===== src/rtl/access_initiator.sv =====
// Host-side initiator: on start, streams a write command plus NREGWR source bytes,
// then a read command, captures the returned byte into result, sends the dummy byte and pulses done.
// dataw/valid are registered; src_addr is combinational and runs one fetch ahead of the byte stream.

module access_initiator #(
   parameter int SIZE_WORD = 8,
   parameter int NREGWR    = 121,
   parameter int NREGR     = 1,
   parameter int RD_ADDR   = 121,
   parameter int GAP       = 0,
   parameter int TIMEOUT   = 16
) (
   input  logic                      clk,
   input  logic                      rst,
   input  logic                      start,
   input  logic                      rd_only,
   output logic                      busy,
   output logic [$clog2(NREGWR)-1:0] src_addr,
   input  logic [SIZE_WORD-1:0]      src_data,
   output logic [SIZE_WORD-1:0]      dataw,
   output logic                      valid,
   input  logic                      ready,
   input  logic [SIZE_WORD-1:0]      datar,
   output logic [SIZE_WORD-1:0]      result,
   output logic                      done,
   output logic                      err
);

   localparam int AW    = $clog2(NREGWR);
   localparam int DRAIN = (GAP > 1) ? GAP : 1;
   localparam int GAPM1 = (GAP > 0) ? GAP - 1 : 0;
   localparam int LW    = $clog2(DRAIN + 1);
   localparam int TW    = $clog2(TIMEOUT + 1);

   localparam logic [AW-1:0]        LAST   = AW'(NREGWR - 1);
   localparam logic [TW-1:0]        TLAST  = TW'(TIMEOUT - 1);
   localparam logic [SIZE_WORD-1:0] WR_CMD = {1'b1, {(SIZE_WORD-1){1'b0}}};
   localparam logic [SIZE_WORD-1:0] RD_CMD = SIZE_WORD'(RD_ADDR);

   // Address space (write + read registers) must fit below the command MSB.
   if ($clog2(NREGWR + NREGR) > SIZE_WORD - 1) begin : g_addr_chk
      $error("access_initiator: register address space does not fit in SIZE_WORD-1 bits");
   end

   typedef enum logic [2:0] {IDLE, WCMD, WDATA, WDRAIN, RCMD, RWAIT, RDUMMY, DONE} state_t;

   state_t           state, next_state;
   logic             fire;
   logic [SIZE_WORD-1:0] fire_dat;
   logic [AW-1:0]    cnt;        // index of the next data byte to emit
   logic [LW-1:0]    low_cnt;    // consecutive valid-low cycles before the current one (saturating)
   logic [TW-1:0]    tcnt;       // cycles spent waiting for ready
   logic             accept, can_gap, can_drain, timeout, rd_end;

   assign accept    = (state == IDLE) && start && !busy;
   // A pulse may be launched at the end of this cycle once the low run including it reaches the spacing.
   assign can_gap   = (GAP == 0) ? 1'b1 : (!valid && (low_cnt >= LW'(GAPM1)));
   assign can_drain = !valid && (low_cnt >= LW'(DRAIN - 1));
   assign timeout   = (tcnt == TLAST);
   assign rd_end    = ready || timeout;

   // State register
   always_ff @(posedge clk) begin
      if (rst) state <= IDLE;
      else     state <= next_state;
   end

   // Next-state logic: each phase waits for its spacing before launching its byte
   always_comb begin
      next_state = state;
      case (state)
         IDLE:    if (accept) begin
                     if (rd_only) next_state = can_gap ? RWAIT : RCMD;
                     else         next_state = can_gap ? WDATA : WCMD;
                  end
         WCMD:    if (can_gap) next_state = WDATA;
         WDATA:   if (can_gap && cnt == LAST) next_state = WDRAIN;
         WDRAIN:  if (can_drain) next_state = RWAIT;
         RCMD:    if (can_gap) next_state = RWAIT;
         RWAIT:   if (rd_end) next_state = can_gap ? DONE : RDUMMY;
         RDUMMY:  if (can_gap) next_state = DONE;
         DONE:    next_state = IDLE;
         default: next_state = IDLE;
      endcase
   end

   // Output decode: which byte is launched this cycle, and the prefetch address
   always_comb begin
      fire     = 1'b0;
      fire_dat = '0;
      src_addr = cnt;
      case (state)
         IDLE:    if (accept && can_gap) begin
                     fire     = 1'b1;
                     fire_dat = rd_only ? RD_CMD : WR_CMD;
                  end
         WCMD:    if (can_gap) begin
                     fire     = 1'b1;
                     fire_dat = WR_CMD;
                  end
         WDATA:   if (can_gap) begin
                     fire     = 1'b1;
                     fire_dat = src_data;
                     if (cnt != LAST) src_addr = cnt + AW'(1);
                  end
         WDRAIN:  if (can_drain) begin
                     fire     = 1'b1;
                     fire_dat = RD_CMD;
                  end
         RCMD:    if (can_gap) begin
                     fire     = 1'b1;
                     fire_dat = RD_CMD;
                  end
         RWAIT:   if (rd_end && can_gap) fire = 1'b1;
         RDUMMY:  if (can_gap) fire = 1'b1;
         default: ;
      endcase
   end

   // Registered outputs, byte counter, spacing and timeout counters
   always_ff @(posedge clk) begin
      if (rst) begin
         valid   <= 1'b0;
         dataw   <= '0;
         done    <= 1'b0;
         busy    <= 1'b0;
         err     <= 1'b0;
         result  <= '0;
         cnt     <= '0;
         low_cnt <= '0;
         tcnt    <= '0;
      end else begin
         valid <= fire;
         dataw <= fire_dat;
         done  <= (state == DONE);

         if (accept)    busy <= 1'b1;
         else if (done) busy <= 1'b0;

         if (valid)                     low_cnt <= '0;
         else if (low_cnt != LW'(DRAIN)) low_cnt <= low_cnt + LW'(1);

         if (state == IDLE)                                  cnt <= '0;
         else if (state == WDATA && can_gap && cnt != LAST)  cnt <= cnt + AW'(1);

         if (state != RWAIT) tcnt <= '0;
         else if (!timeout)  tcnt <= tcnt + TW'(1);

         if (state == RWAIT && ready) result <= datar;

         if (accept)                                      err <= 1'b0;
         else if (state == RWAIT && !ready && timeout)    err <= 1'b1;
      end
   end

endmodule


===== config.mk =====
export PLATFORM = ihp-sg13g2
export DESIGN_NAME = access_initiator
export DESIGN_NICKNAME = d
export VERILOG_FILES = /design/src/rtl/access_initiator.sv
export SDC_FILE = /design/constraint.sdc
export NUM_CORES = 1
export LEC_CHECK = 0
export BUFFER_PORTS_ARGS = -buffer_cell sg13g2_buf_2
export CORE_UTILIZATION = 50
export DETAILED_ROUTE_END_ITERATION = 10
export PLACE_DENSITY = 0.74
export SLEW_MARGIN = 25
export SYNTH_ARGS = -nofsm -noshare
export SYNTH_HDL_FRONTEND = slang
export SYNTH_SLANG_ARGS = --single-unit

===== constraint.sdc =====
create_clock -name clk -period 2.3 [get_ports clk]
set_input_delay 0.69 -clock clk [delete_from_list [all_inputs] [get_ports clk]]
set_output_delay 0.69 -clock clk [all_outputs]
set_load 0.05 [all_outputs]

===== ihp-sg13g2_excerpts/config.mk =====
# Some lines of ihp-sg13g2/config.mk
# A value set with ?= is a default, which the design's own settings replace.
export DONT_USE_CELLS += \
sg13g2_lgcp_1 \
sg13g2_sighold \
sg13g2_slgcp_1 \
sg13g2_dfrbp_2
export CORE_MARGIN ?= 17.5
export PLACE_DENSITY ?= 0.65
export MIN_ROUTING_LAYER    ?= Metal2
export MAX_ROUTING_LAYER    ?= Metal5

===== ihp-sg13g2_excerpts/tech.lef =====
# Some lines of ihp-sg13g2/lef/sg13g2_tech.lef
LAYER Metal2
  TYPE ROUTING ;
  DIRECTION VERTICAL ;
  PITCH 0.48 ;
  WIDTH 0.20 ;
END Metal2
LAYER Metal3
  TYPE ROUTING ;
  DIRECTION HORIZONTAL ;
  PITCH 0.42 ;
  WIDTH 0.20 ;
END Metal3
LAYER Metal4
  TYPE ROUTING ;
  DIRECTION VERTICAL ;
  PITCH 0.48 ;
  WIDTH 0.20 ;
END Metal4
LAYER Metal5
  TYPE ROUTING ;
  DIRECTION HORIZONTAL ;
  PITCH 0.42 ;
  WIDTH 0.20 ;
END Metal5
# Some lines of ihp-sg13g2/lef/sg13g2_stdcell.lef
SITE CoreSite
  CLASS CORE ;
  SIZE 0.48 BY 3.78 ;
END CoreSite

===== ihp-sg13g2_excerpts/setRC.tcl =====
# Some lines of ihp-sg13g2/setRC.tcl
# kohm/um and pF/um, for estimates until the routed wires are extracted.
set_layer_rc -layer Metal2 -resistance 2.53519E-03 -capacitance 1.69121E-04
set_layer_rc -layer Metal3 -resistance 1.54329E-03 -capacitance 1.82832E-04
set_layer_rc -layer Metal4 -resistance 6.31424E-04 -capacitance 1.66454E-04
set_layer_rc -layer Metal5 -resistance 6.84051E-04 -capacitance 8.57431E-05
set_wire_rc -signal -resistance 2.07259E-03 -capacitance 1.73072E-04
set_wire_rc -clock -resistance 2.48603E-03 -capacitance 1.44812E-04

===== ihp-sg13g2_excerpts/cells.lib =====
/* Excerpt of the cell library that the flow read, with its values unchanged. It holds, for a
   selection of cell families, the type with the most total area after synthesis of the first run.
   It also covers part of the worst setup path after synthesis of the first run. Delay tables are
   given for some arcs of that path. The other tables are samples, cut to their first index points.
   Other cells, attributes and tables are omitted. */
/* ihp-sg13g2/lib/sg13g2_stdcell_typ_1p20V_25C.lib */
library (sg13g2_stdcell_typ_1p20V_25C) {
  delay_model : table_lookup;
  capacitive_load_unit (1,pf);
  leakage_power_unit : "1pW";
  time_unit : "1ns";
  voltage_unit : "1V";
  nom_temperature : 25;
  nom_voltage : 1.2;
  operating_conditions (sg13g2_stdcell_typ_1p20V_25C) {
    process : 1;
    temperature : 25;
    voltage : 1.2;
  }
  power_lut_template (POWER_7x7ds1) {
    variable_1 : input_transition_time;
    variable_2 : total_output_net_capacitance;
  }
  lu_table_template (TIMING_DELAY_7x7ds1) {
    variable_1 : input_net_transition;
    variable_2 : total_output_net_capacitance;
  }
  power_lut_template (passive_POWER_7x1ds1) {
    variable_1 : input_transition_time;
  }
  cell (sg13g2_a21oi_1) {
    area : 9.072;
    cell_leakage_power : 114.477;
    pin (Y) {
      direction : "output";
      function : "!((A1*A2)+B1)";
      internal_power () {
        related_pin : "B1";
        rise_power (POWER_7x7ds1) {
          index_1 ("0.0186, 0.0966");
          index_2 ("0.001, 0.0234");
          values ( \
            "0.00220478, 0.00264468", \
            "0.00214634, 0.00240001" \
          );
        }
      }
    }
    pin (A1) {
      direction : "input";
      capacitance : 0.00301392;
    }
    pin (A2) {
      direction : "input";
      capacitance : 0.00304949;
    }
    pin (B1) {
      direction : "input";
      capacitance : 0.00287829;
    }
  }
  cell (sg13g2_dfrbpq_1) {
    area : 48.9888;
    cell_leakage_power : 510.516;
    pin (Q) {
      direction : "output";
      function : "IQ";
      timing () {
        related_pin : "CLK";
        timing_sense : non_unate;
        timing_type : rising_edge;
        cell_fall (TIMING_DELAY_7x7ds1) {
          index_1 ("0.0186, 0.0966, 0.174, 0.3294, 0.6408, 1.263, 2.5074");
          index_2 ("0.001, 0.0234, 0.039, 0.0648, 0.108, 0.18, 0.3");
          values ( \
            "0.154285, 0.209118, 0.243731, 0.300859, 0.396453, 0.555453, 0.820278", \
            "0.191894, 0.246853, 0.281603, 0.338701, 0.434144, 0.593605, 0.857955", \
            "0.217177, 0.272107, 0.306819, 0.363899, 0.459339, 0.618299, 0.883161", \
            "0.253708, 0.308658, 0.343414, 0.400468, 0.495945, 0.654813, 0.919667", \
            "0.304544, 0.359502, 0.394272, 0.451322, 0.546755, 0.705678, 0.97054", \
            "0.373717, 0.428682, 0.463415, 0.520528, 0.615938, 0.774976, 1.03977", \
            "0.460282, 0.51517, 0.549932, 0.607023, 0.702482, 0.861511, 1.12629" \
          );
        }
      }
    }
    pin (CLK) {
      direction : "input";
      capacitance : 0.00276968;
      internal_power () {
        rise_power (passive_POWER_7x1ds1) {
          index_1 ("0.0186, 0.0966");
          values ( \
            "0.0110468, 0.0106605" \
          );
        }
      }
    }
    pin (D) {
      direction : "input";
      capacitance : 0.00141962;
    }
    pin (RESET_B) {
      direction : "input";
      capacitance : 0.00508666;
    }
    ff (IQ,IQN) {
      clear : "RESET_B'";
      clocked_on : "CLK";
      next_state : "D";
    }
  }
  cell (sg13g2_nand2b_1) {
    area : 9.072;
    cell_leakage_power : 128.618;
    pin (Y) {
      direction : "output";
      function : "!(!A_N*B)";
    }
    pin (A_N) {
      direction : "input";
      capacitance : 0.00224218;
    }
    pin (B) {
      direction : "input";
      capacitance : 0.00302537;
    }
  }
  cell (sg13g2_nor2_1) {
    area : 7.2576;
    cell_leakage_power : 82.9235;
    pin (Y) {
      direction : "output";
      function : "!(A+B)";
    }
    pin (A) {
      direction : "input";
      capacitance : 0.00304068;
    }
    pin (B) {
      direction : "input";
      capacitance : 0.00291906;
    }
  }
  cell (sg13g2_nor4_2) {
    area : 21.7728;
    pin (Y) {
      direction : "output";
      function : "!(A+B+C+D)";
      timing () {
        related_pin : "B";
        timing_sense : negative_unate;
        timing_type : combinational;
        cell_rise (TIMING_DELAY_7x7ds1) {
          index_1 ("0.0186, 0.0966, 0.174, 0.3294, 0.6408, 1.263, 2.5074");
          index_2 ("0.001, 0.0468, 0.078, 0.1296, 0.216, 0.36, 0.6");
          values ( \
            "0.106402, 0.381209, 0.565723, 0.870422, 1.38039, 2.23012, 3.64633", \
            "0.131772, 0.407908, 0.592791, 0.898184, 1.40872, 2.25888, 3.6756", \
            "0.148284, 0.429142, 0.614416, 0.91995, 1.43094, 2.28123, 3.69725", \
            "0.171035, 0.469407, 0.655678, 0.961455, 1.47611, 2.32276, 3.73989", \
            "0.198486, 0.541047, 0.735455, 1.04524, 1.55715, 2.40812, 3.82583", \
            "0.229612, 0.652975, 0.869757, 1.19948, 1.724, 2.5772, 3.99471", \
            "0.283305, 0.82364, 1.08197, 1.45514, 2.02385, 2.90841, 4.33699" \
          );
        }
      }
    }
    pin (A) {
      direction : "input";
      capacitance : 0.00575888;
    }
    pin (B) {
      direction : "input";
      capacitance : 0.00571716;
    }
    pin (C) {
      direction : "input";
      capacitance : 0.00567206;
    }
    pin (D) {
      direction : "input";
      capacitance : 0.00553397;
    }
  }
}

# Word level (Yosys, flattened, before mapping)
# Index checks and enable logic that the tools add are counted.
# word_totals
ff_bits	35
inputBits	21
output_inout_bits	27
wordCells	60
# op_classes
addsub	2
n_eq_ne	15
mux	18
reduce_logical	16
# ops
operator	count
case mux 8 bit (5 select lines)	1
case mux 3 bit (8 select lines)	1
2-to-1 mux 7 bit	3
2-to-1 mux 8 bit	2
2-to-1 mux 3 bit	5
== test 3 bit (second input constant)	4
!= test 2 bit (second input constant)	4
adder 7 x 1 -> 7 bit (second input constant)	1
== test 7 bit (second input constant)	1
!= test 7 bit (second input constant)	1
== test 3 x 2 -> 1 bit (second input constant)	2
logical AND 1 bit	6
OR reduction 2 bit	3
adder 5 x 1 -> 5 bit (second input constant)	1
== test 5 x 4 -> 1 bit (second input constant)	1
2-to-1 mux 1 bit	5
case mux 1 bit (4 select lines)	1
AND reduction 4 bit	1
OR reduction 4 bit	1
== test 3 x 1 -> 1 bit (second input constant)	1
logical NOT 3 bit	1
!= test 3 bit (second input constant)	1
logical NOT 1 bit	2
nonzero test 2 bit	1
logical OR 1 bit	1

# Depth between registers and ports, before layout
# Gate-level depths: netlist of the first run.
# depth
word_depth	5
mapped_depth	6
depth_no_buf	4

# Worst setup path before layout of the first run
# No wires, ideal clock.
# synth_path
path_type	register to output
start	reg state[0]
end	out src_addr[5]
arrival_time_ns	0.991
required_time_ns	1.610
setup_slack_ns	0.619
stages_incl_launch_ff	5
n_path_buf	1
path_cell_list	dfrbpq_1 -> buf_16 -> nand2b_2 -> nor4_2 -> xor2_1
# synth_between
elab_chain_cells	2
# synth_rtl
item	line	text
start: declaration	47	state_t state, next_state;
start signal: assignment	65	else state <= next_state;
== test 3 x 2 -> 1 bit	92	case (state)
2-to-1 mux 7 bit	92	
end: declaration	18	output logic [$clog2(NREGWR)-1:0] src_addr,
# No other way between the ends.

# Worst setup path after layout of the first run
# layout_path
start	reg state[1]
end	out src_addr[0]
# The elaborated chain is that of the path after synthesis.

# Use of the excerpt's cells after synthesis of the first run
# synth_cell_usage
cell_type	count	total_area_um2
dfrbpq_1	35	1714.6
a21oi_1	22	199.6
nand2b_1	16	145.2
nor2_1	10	72.6
nor4_2	3	65.3
types not in the excerpt (26)	95	981.4
all cells	181	3178.7

# Cell delays on the worst setup path before layout of the first run
# No wires, ideal clock.
# synth_path_start
path_type	register to output
launch_clk_at_ns	0.0000
# synth_arcs
cell_type	arc	edges	input_slew_ns	load_pF	arc_delay_ns	t_out_ns
dfrbpq_1	CLK to Q	rise to fall	0.0000	0.0168	0.1839	0.1839
buf_16	A to X	fall to fall	0.0597	0.0363	0.0890	0.2729
nand2b_2	A_N to Y	fall to fall	0.0241	0.0286	0.1496	0.4225
nor4_2	B to Y	fall to rise	0.1039	0.0052	0.1588	0.5813
xor2_1	B to X	rise to rise	0.1120	0.0527	0.4097	0.9910
# synth_path_end
arrival_time_ns	0.9910
required_time_ns	1.6100
setup_slack_ns	0.6190

==> results of run 1 <==
[layout by cell type, fill, tap and decap left out, types with 5 or more instances in the layout]
master	n
inv_1	13
a21oi_1	22
nor3_1	5
nor2_1	10
nor2b_1	8
dfrbpq_1	35
xnor2_1	5
buf_2	47
tiehi	35
a21o_1	5
nand2b_1	16
buf_1	9
buf_4	9
nand2_1	18
[layer usage]
metal	share of wire (%)	routed length [um]
Metal2	57	3160
Metal5	0	0
Metal4	2.5	137
Metal3	40	2210
[sequential cells by signal, summed over array words and instances (netlist names)]
signal	flops
state	3
err	1
done	1
dataw	8
valid	1
tcnt	5
cnt	7
result	8
busy	1
[area by class of cell]
| type | count | area [um^2] |
|---|---|---|
| clock buffers | 9 | 131 |
| clock inverters | 5 | 27.2 |
| fillers | 324 | 2030 |
| inverters | 8 | 43.5 |
| multi-input cells | 129 | 1300 |
| flip-flops and latches | 35 | 1710 |
| tie cells | 35 | 254 |
| repair buffers | 56 | 492 |
[where the power goes]
part | internal [mW] | switching [mW]
registers | 0.932 | 0.0368
logic | 0.155 | 0.284
clock network | 0.150 | 0.141
[cell families (layout without fill, tap and decap cells)]
logic type | after synthesis | count (layout) | synth area share [%]
flops | 35 | 35 | 53.9
compound gates | 36 | 36 | 11.2
simple gates | 85 | 85 | 25.9
buf+inv | 16 | 78 | 5.02
other cells | 1 | 35 | 0.228
xor+xnor | 8 | 8 | 3.65
[worst max-delay path, delay by kind of cell, from the launching register on]
family / cells / cell delay [ns]
DFF: 1 / 0.26
buffers and inverters: 1 / 0.14
and+or+nand+nor: 4 / 0.58
[stage by stage]
| stage | worst slack [ns] | cells | instance area (um^2) |
|---|---|---|---|
| CTS | 0.401 | 277 | 3960 |
| finish | 0.409 | 277 | 3960 |
| floorplan | 0.619 | 215 | 3430 |
| global placement | 0.693 | 263 | 3800 |
| global route | 0.278 | 277 | 3960 |
| detailed placement | 0.656 | 263 | 3800 |
[worst max-delay path by stage]
stage	end	cells past startpoint	start	slack, ns
4_1_cts	src_addr[0]	5	state[1]	0.40
5_1_grt	src_addr[0]	5	state[1]	0.28
6_report	src_addr[0]	5	state[1]	0.41
3_3_place_gp	src_addr[0]	5	state[1]	0.69
2_1_floorplan	src_addr[5]	4	state[0]	0.62
3_5_place_dp	src_addr[0]	5	state[1]	0.66
==> results_dict.tcl, run 1 <==
set metrics [dict create \
    reg2reg_from "state[2]" \
    insertion_delay_ns 0.22 \
    cts_setup_buffers 0 \
    yosys_warnings 1 \
    grt_max_degree 9 \
    clock_sinks 35 \
    crit_type "flip-flop to output port" \
    routed_via_density 5.05 \
    cp_data_required_time_ns 1.61 \
    min-delay-path-class "flip-flop to flip-flop" \
    cap_violations 0 \
    cts_made_buffers 9 \
    relSlewSlack_pct 89.8 \
    max_stage_delay_ns 0.26 \
    core-area_mm2 0.00599 \
    r2r_setup_slack_ns 0.97 \
    cp_data_arrival_time_ns 1.20 \
    post-route-min-period_ns 1.89 \
    whs_ns 0.285 \
    wirelength_um 5510 \
    path_cells "nor2b_2 > nand2b_1 > or3_1 > nand2_1 > buf_2" \
    grt_pass1_wl_um 8820 \
    finalPower_mw 1.70 \
    grt.total_usage_pct 6.27 \
    tightest_slew_ns 0.256 \
    slowest_stage "dfrbpq_1" \
    rr_worst_depth 7 \
    io_pins 48 \
    grt.overflow.total 0 \
    syn_to_final_growth_pct 24.5 \
    die_w_um 115 \
    syn_area_mm2 0.00318 \
    rsz0062_at_grt "no" \
    antenna_found_initial 0 \
    die_area_mm2 0.0132 \
    synth.yosys.seq_area_share_pct 53.9 \
    synth.area.top_cells "dfrbpq_1 (54%), a21oi_1 (6.3%), nand2b_1 (4.6%)" \
    grt_util_metal2_pct 16.4 \
    ant_nets 0 \
    p_leak_nw 142 \
    num_tap_cells 0 \
    powerDensity_mw_per_mm2 429 \
    hp-start "tcnt[4]" \
    wl_per_cell_um 19.9 \
    drv_fanout 0 \
    busiest_layer "Metal2" \
    cts_root_buf "buf_4" \
    nNetsFinal 295 \
    rr_endpoint "result[2]" \
    cts_tree "built" \
    fin_skew_ns 0.00556 \
    initial_utilization_pct 53.1 \
    drive_above_1_share_pct 24.5 \
    synth_common_cells "dfrbpq_1 (35), a21oi_1 (22), nand2_1 (18), nand2b_1 (16), nor2_1 (10)" \
    routabilityCongestion 0.519 \
    syn_inst 181 \
    ys_types 31 \
    drt_first_pass_iters 4 \
    setup_viol 0 \
    end_kind "output port" \
    grt_use_metal3_pct 9.37 \
    htreeDepth 3 \
    worstSetupStartpointType "flip-flop" \
    fmax_mhz 529 \
    clk_pin_slew_worst_paths_ns 0.04 \
    tns_ns 0 \
    grt_pass1_vias 1475 \
    cts_max_path_buffers 2 \
    rows 20 \
    fin_crit_sh_pct 82.2 \
    drt_iter0_drc 49 \
    hold_depth 2 \
    crit_fanout 8 \
    finish.utilization_pct 66.1 \
    synth_flop_cell "dfrbpq_1" \
    ys_seq_elements 35 \
    dr_total_vias 1399 \
    synth.top_cell.area_share_pct 53.9 \
    synth_area_per_cell_um2 17.6 \
    yosysTopAreaCell "dfrbpq_1" \
    synth_most_common_cell "dfrbpq_1" \
    dp_hpwl_um 4400 \
    portBuffers 47 \
    hold_buffers 0 \
    finalHoldViolCount 0 \
    report.final.slew_viol_count 0 \
    drc 0 \
    hold_end "tcnt[4]" \
    status "complete, no violations" \
    diodes 0 \
    cts_resized 0 \
    peakVddDrop_v 0.00415 \
    die_y_um 115 \
    use_metal4_pct 0.147 \
]
No activity file was read; power rests on OpenSTA's default activity.
==> inputs of run 2 (changes only) <==
--- a/config.mk
+++ b/config.mk
@@ -6,7 +6,7 @@
 export NUM_CORES = 1
 export LEC_CHECK = 0
 export BUFFER_PORTS_ARGS = -buffer_cell sg13g2_buf_2
-export CORE_UTILIZATION = 50
+export CORE_UTILIZATION = 48
 export DETAILED_ROUTE_END_ITERATION = 10
 export PLACE_DENSITY = 0.74
 export SLEW_MARGIN = 25
==> constraint.sdc (replaced) <==
create_clock -name clk -period 1.6 [get_ports clk]
set_input_delay 0.48 -clock clk [delete_from_list [all_inputs] [get_ports clk]]
set_output_delay 0.48 -clock clk [all_outputs]
set_load 0.05 [all_outputs]
==> run 2 against run 1 <==
Compared with the run above:
- sequential power up 42%
- combinational power grew 52%
- die area up 2.9%
- clock skew is 0.0017 ns lower
- register-to-register slack worse by 0.55 ns
- critical path type unchanged
- count of clock-buffer cells in the layout unchanged
- power rose by 45%
- cell count up 2.2%
- first-iteration DRC count fell by 24%
- routed wire length is 0.31% lower
- design area grew 2.8%
- non-clock buffer count is 6 higher
- largest power group unchanged
==> results_dict.tcl, run 2 (same netlist as run 1, synthesis figures left out) <==
set metrics [dict create \
    diodes 0 \
    max_stage_delay_ns 0.20 \
    fin_crit_sh_pct 97.7 \
    grt_pass1_vias 1446 \
    routabilityCongestion 0.506 \
    worstSetupStartpointType "flip-flop" \
    dp_hpwl_um 4260 \
    drt_iter0_drc 37 \
    whs_ns 0.292 \
    clockPowerShare_pct 17.0 \
    status "complete, no violations" \
    cap_violations 0 \
    drive_above_1_share_pct 26.5 \
    grt_pass1_wl_um 8550 \
    insertion_delay_ns 0.22 \
    end_kind "output port" \
    post-route-min-period_ns 1.56 \
    finalHoldViolCount 0 \
    cts_root_buf "buf_4" \
    hold_buffers 0 \
    relSlewSlack_pct 89.0 \
    ant_nets 0 \
    grt.total_usage_pct 5.65 \
    wl_per_cell_um 19.4 \
    wl_metal2_um 3150 \
    multi_input_area_mm2 0.00131 \
    die_area_mm2 0.0135 \
    pwr-share-seq_pct 56.0 \
    clk_pin_slew_worst_paths_ns 0.04 \
    grt_max_degree 9 \
    top_regs "dataw: 8 flops, result: 8 flops, cnt: 7 flops" \
    num_tap_cells 0 \
    crit_fanout 4 \
    setup_viol 0 \
    io_pins 48 \
    finish.utilization_pct 63.2 \
    cts_max_path_buffers 2 \
    sw_frac_of_total_pct 27.2 \
    initial_utilization_pct 49.4 \
    p_int_mw 1.80 \
    regArea_mm2 0.00172 \
    fillers 349 \
    grt.overflow.total 0 \
    mostFrequentLayoutCells "buf_2 (44), tiehi (35), dfrbpq_1 (30)" \
    path_cells "nand2b_2 > nor4_2 > xor2_1 > buf_8" \
    portBuffers 47 \
    clock_sinks 35 \
    rows 21 \
    die_y_um 116 \
    drt_first_pass_iters 4 \
    htreeDepth 3 \
    cp_data_arrival_time_ns 1.08 \
    fin_skew_ns 0.00389 \
    nNetsFinal 301 \
    slowest_stage "dfrbpq_2" \
    cts_made_buffers 9 \
    antenna_found_initial 0 \
    dr_total_vias 1402 \
    drv_fanout 0 \
    power_frac_comb_pct 27.0 \
    cts_tree "built" \
    rsz0062_at_grt "yes" \
    powerDensity_mw_per_mm2 606 \
    final_common_cell "buf_2" \
    peakVddDrop_v 0.00901 \
    route.metal4.wl_um 139 \
    drc 0 \
    syn_to_final_growth_pct 28.1 \
    report.final.slew_viol_count 0 \
    crit_type "flip-flop to output port" \
    maxUsedRoutingLayer "Metal4" \
    tightest_slew_ns 0.276 \
    core-area_mm2 0.00644 \
    p_leak_nw 165 \
    routed_via_density 4.95 \
    min-delay-path-class "flip-flop to flip-flop" \
    wl_metal3_um 2200 \
    p_sw_mw 0.671 \
    die_w_um 116 \
    wirelength_um 5490 \
    fmax_mhz 640 \
    cp_data_required_time_ns 1.12 \
]
## run 2: cell count changes in the layout (fill, tap and decap cells not counted), sizes merged
cell  delta
buf      +6
## run 2: final cells by class
cell class              count  share of cell area (%)
clock buffers               9                    3.21
clock inverters             5                   0.668
inverters                   8                    1.07
multi-input cells         129                    32.3
flip-flops and latches     35                    42.3
tie cells                  35                    6.24
repair buffers             62                    14.2
## run 2: repair_timing
action | in CTS | in global routing
resized for setup | 0 | 13
setup endpoints to repair | 0 | 5
setup buffers | 0 | 5
## run 2: power groups by stage
stage	Clock [mW]	Combinational (mW)	Sequential, mW
6_report	0.419	0.667	1.38
4_1_cts	0.435	0.650	1.38
5_1_grt	0.464	0.732	1.39
3_3_place_gp	0	0.640	1.39
2_1_floorplan	0	0.405	1.52
3_5_place_dp	0	0.648	1.39
## run 2: metal layers
| metal | GRT usage (%) | up-vias |
|---|---|---|
| Metal1 | - | 794 |
| Metal2 | 15.3 | 584 |
| Metal5 | 0 | - |
| Metal3 | 8.27 | 24 |
| Metal4 | 0 | 0 |
## run 2: worst paths after layout
check | from | end | slack [ns] | cells past startpoint
hold reg to reg | tcnt[3] | tcnt[3] | 0.29 | 2
setup / recovery | state[2] | src_addr[4] | 0.04 | 4
setup reg to reg | state[1] | result[0] | 0.42 | 6
hold / removal | tcnt[3] | tcnt[3] | 0.29 | 2
## run 2: critical path, delay by kind of cell (launching register included)
kind,cells,cell delay (ns)
flip-flops,1,0.20
buffers and inverters,1,0.12
XOR/XNOR,1,0.19
AND/OR/NAND/NOR,2,0.35
## run 2: metrics by stage
step                cell area (um^2)  cells  setup slack (ns)  total power, mW  setup TNS [ns]
finish                          4070    283            0.0371             2.47               0
global route                    4070    283           -0.0260             2.59         -0.0668
CTS                             3970    278           0.00405             2.46               0
floorplan                       3430    215             0.129             1.93               0
detailed placement              3810    264             0.255             2.04               0
global placement                3810    264             0.276             2.03               0
==> inputs of run 3 (changes only) <==
--- a/config.mk
+++ b/config.mk
@@ -6,9 +6,12 @@
 export NUM_CORES = 1
 export LEC_CHECK = 0
 export BUFFER_PORTS_ARGS = -buffer_cell sg13g2_buf_2
-export CORE_UTILIZATION = 48
+export CORE_UTILIZATION = 49
+export CTS_BUF_LIST = sg13g2_buf_8
 export DETAILED_ROUTE_END_ITERATION = 10
-export PLACE_DENSITY = 0.74
+export PLACE_DENSITY = 0.75
+export REMOVE_ABC_BUFFERS = 1
+export SKIP_LAST_GASP = 1
 export SLEW_MARGIN = 25
 export SYNTH_ARGS = -nofsm -noshare
 export SYNTH_HDL_FRONTEND = slang
==> run 3 against run 2 <==
Compared with the run above:
- sequential power about the same
- sequential share of layout area decreased by 1.1 points
- power up 11%
==> results_dict.tcl, run 3 (same netlist as run 1, synthesis figures left out) <==
set metrics [dict create \
    dr_total_vias 1478 \
    dp.cells 263 \
    stdcell_count 285 \
    die_y_um 116 \
    crit_end "src_addr[4]" \
    setup_viol 0 \
    drt_iter0_drc 172 \
    routabilityCongestion 0.501 \
    die_w_um 116 \
    routed_via_density 5.19 \
    drt_first_pass_iters 5 \
    drive_above_1_share_pct 25.3 \
    min-delay-path-class "flip-flop to flip-flop" \
    antenna_found_initial 0 \
    multi_input_area_mm2 0.00131 \
    cp_data_arrival_time_ns 1.08 \
    cap_violations 0 \
    cp_data_required_time_ns 1.12 \
    crit_fanout 3 \
    grt.total_usage_pct 6.12 \
    fmax_mhz 642 \
    worstSetupStartpointType "flip-flop" \
    crit_start "state[0]" \
    fin_area_mm2 0.00417 \
    io_pins 48 \
    rows 20 \
    top_regs "dataw: 8 flops, result: 8 flops, cnt: 7 flops" \
    peakVddDrop_v 0.00452 \
    finalHoldViolCount 0 \
    grt.overflow.total 0 \
    grt_max_degree 9 \
    regArea_mm2 0.00172 \
    fin_skew_ns 0.00182 \
    cts_tree "built" \
    rsz0062_at_grt "yes" \
    ant_nets 0 \
    dp_worst_setup_slack_ns 0.125 \
    fin_crit_sh_pct 97.3 \
    end_kind "output port" \
    relSlewSlack_pct 89.7 \
    drc 0 \
    diodes 0 \
    mostFrequentLayoutCells "buf_2 (43), tiehi (35), dfrbpq_1 (33)" \
    wl_per_cell_um 20.1 \
    final_common_cell "buf_2" \
    grt_pass1_wl_um 9110 \
    post-route-min-period_ns 1.56 \
    cts_made_buffers 9 \
    cts_max_path_buffers 2 \
    p_leak_nw 142 \
    powerDensity_mw_per_mm2 657 \
    initial_utilization_pct 52.5 \
    core-area_mm2 0.00606 \
    report.final.slew_viol_count 0 \
    htreeDepth 3 \
    whs_ns 0.282 \
    rr_worst_depth 6 \
    insertion_delay_ns 0.17 \
    post_dp_cell_area_mm2 0.00380 \
    die_area_mm2 0.0134 \
    clk_pin_slew_worst_paths_ns 0.03 \
    crit_type "flip-flop to output port" \
    tns_ns 0 \
    clock_sinks 35 \
    num_tap_cells 0 \
    r2r_setup_slack_ns 0.50 \
    worst_slack_ns 0.0434 \
    cts_root_buf "buf_8" \
    status "complete, no violations" \
    hold_buffers 0 \
    dp_hpwl_um 4310 \
    tightest_slew_ns 0.258 \
    portBuffers 47 \
    drv_fanout 0 \
    fillers 302 \
    syn_to_final_growth_pct 31.2 \
    reg2reg_from "state[0]" \
    rr_endpoint "result[5]" \
    nNetsFinal 303 \
    grt_pass1_vias 1478 \
    wirelength_um 5720 \
]
run 3: changes by cell type in the layout (fill, tap and decap cells not counted):
cell and change:
buf_1 +1, buf_2 -1, dfrbpq_2 -3, dfrbpq_1 +3
nand2b_2 -1, buf_8 +9, buf_4 -7, nand2b_1 +1
run 3: how the worst min path moves through the flow:
stage               startpoint  endpoint  slack [ns]  cells after the start
floorplan              tcnt[4]   tcnt[4]        0.26                      2
global placement       tcnt[4]   tcnt[4]        0.27                      2
detailed placement     tcnt[3]   tcnt[3]        0.28                      2
CTS                    tcnt[3]   tcnt[3]        0.29                      2
global route               err       err        0.31                      2
finish                 tcnt[3]   tcnt[3]        0.28                      2
run 3: metal layers:
metal	up-vias	GRT usage (%)	wire length, um
Metal1	802	-	-
Metal2	653	15.9	3010
Metal3	23	9.46	2560
Metal4	0	0	157
Metal5	-	0	0
run 3: layout make-up:
class	instances	share of cell area, %
Tie cell	35	6.09
Inverter	8	1.04
Multi-Input combinational cell	129	31.4
Timing Repair Buffer	64	14.5
Clock inverter	5	0.653
Sequential cell	35	41.2
Clock buffer	9	5.09
run 3: critical path: stages (launching register included):
cell and delay [ns]:
dfrbpq_1 0.19, nand2b_2 0.12, buf_4 0.09, nor4_2 0.16, xor2_1 0.21, buf_8 0.13
run 3: timing repair:
item                       CTS  global route
setup endpoints to repair    1             7
pin swaps                    0             7
setup buffers                2             6
gates resized for setup      1             9
run 3: metrics by stage:
stage          utilization, %  power (mW)
3_5_place_dp             62.7        2.03
6_report                 68.8        2.74
4_1_cts                  67.1        2.71
3_3_place_gp             62.7        2.03
5_1_grt                  68.8        2.86
2_1_floorplan               -        1.85
run 3: report_power, final:
group	total, mW	switching, mW	internal (mW)
Sequential	1.40	0.0492	1.35
Clock	0.660	0.239	0.421
Combinational	0.683	0.429	0.254
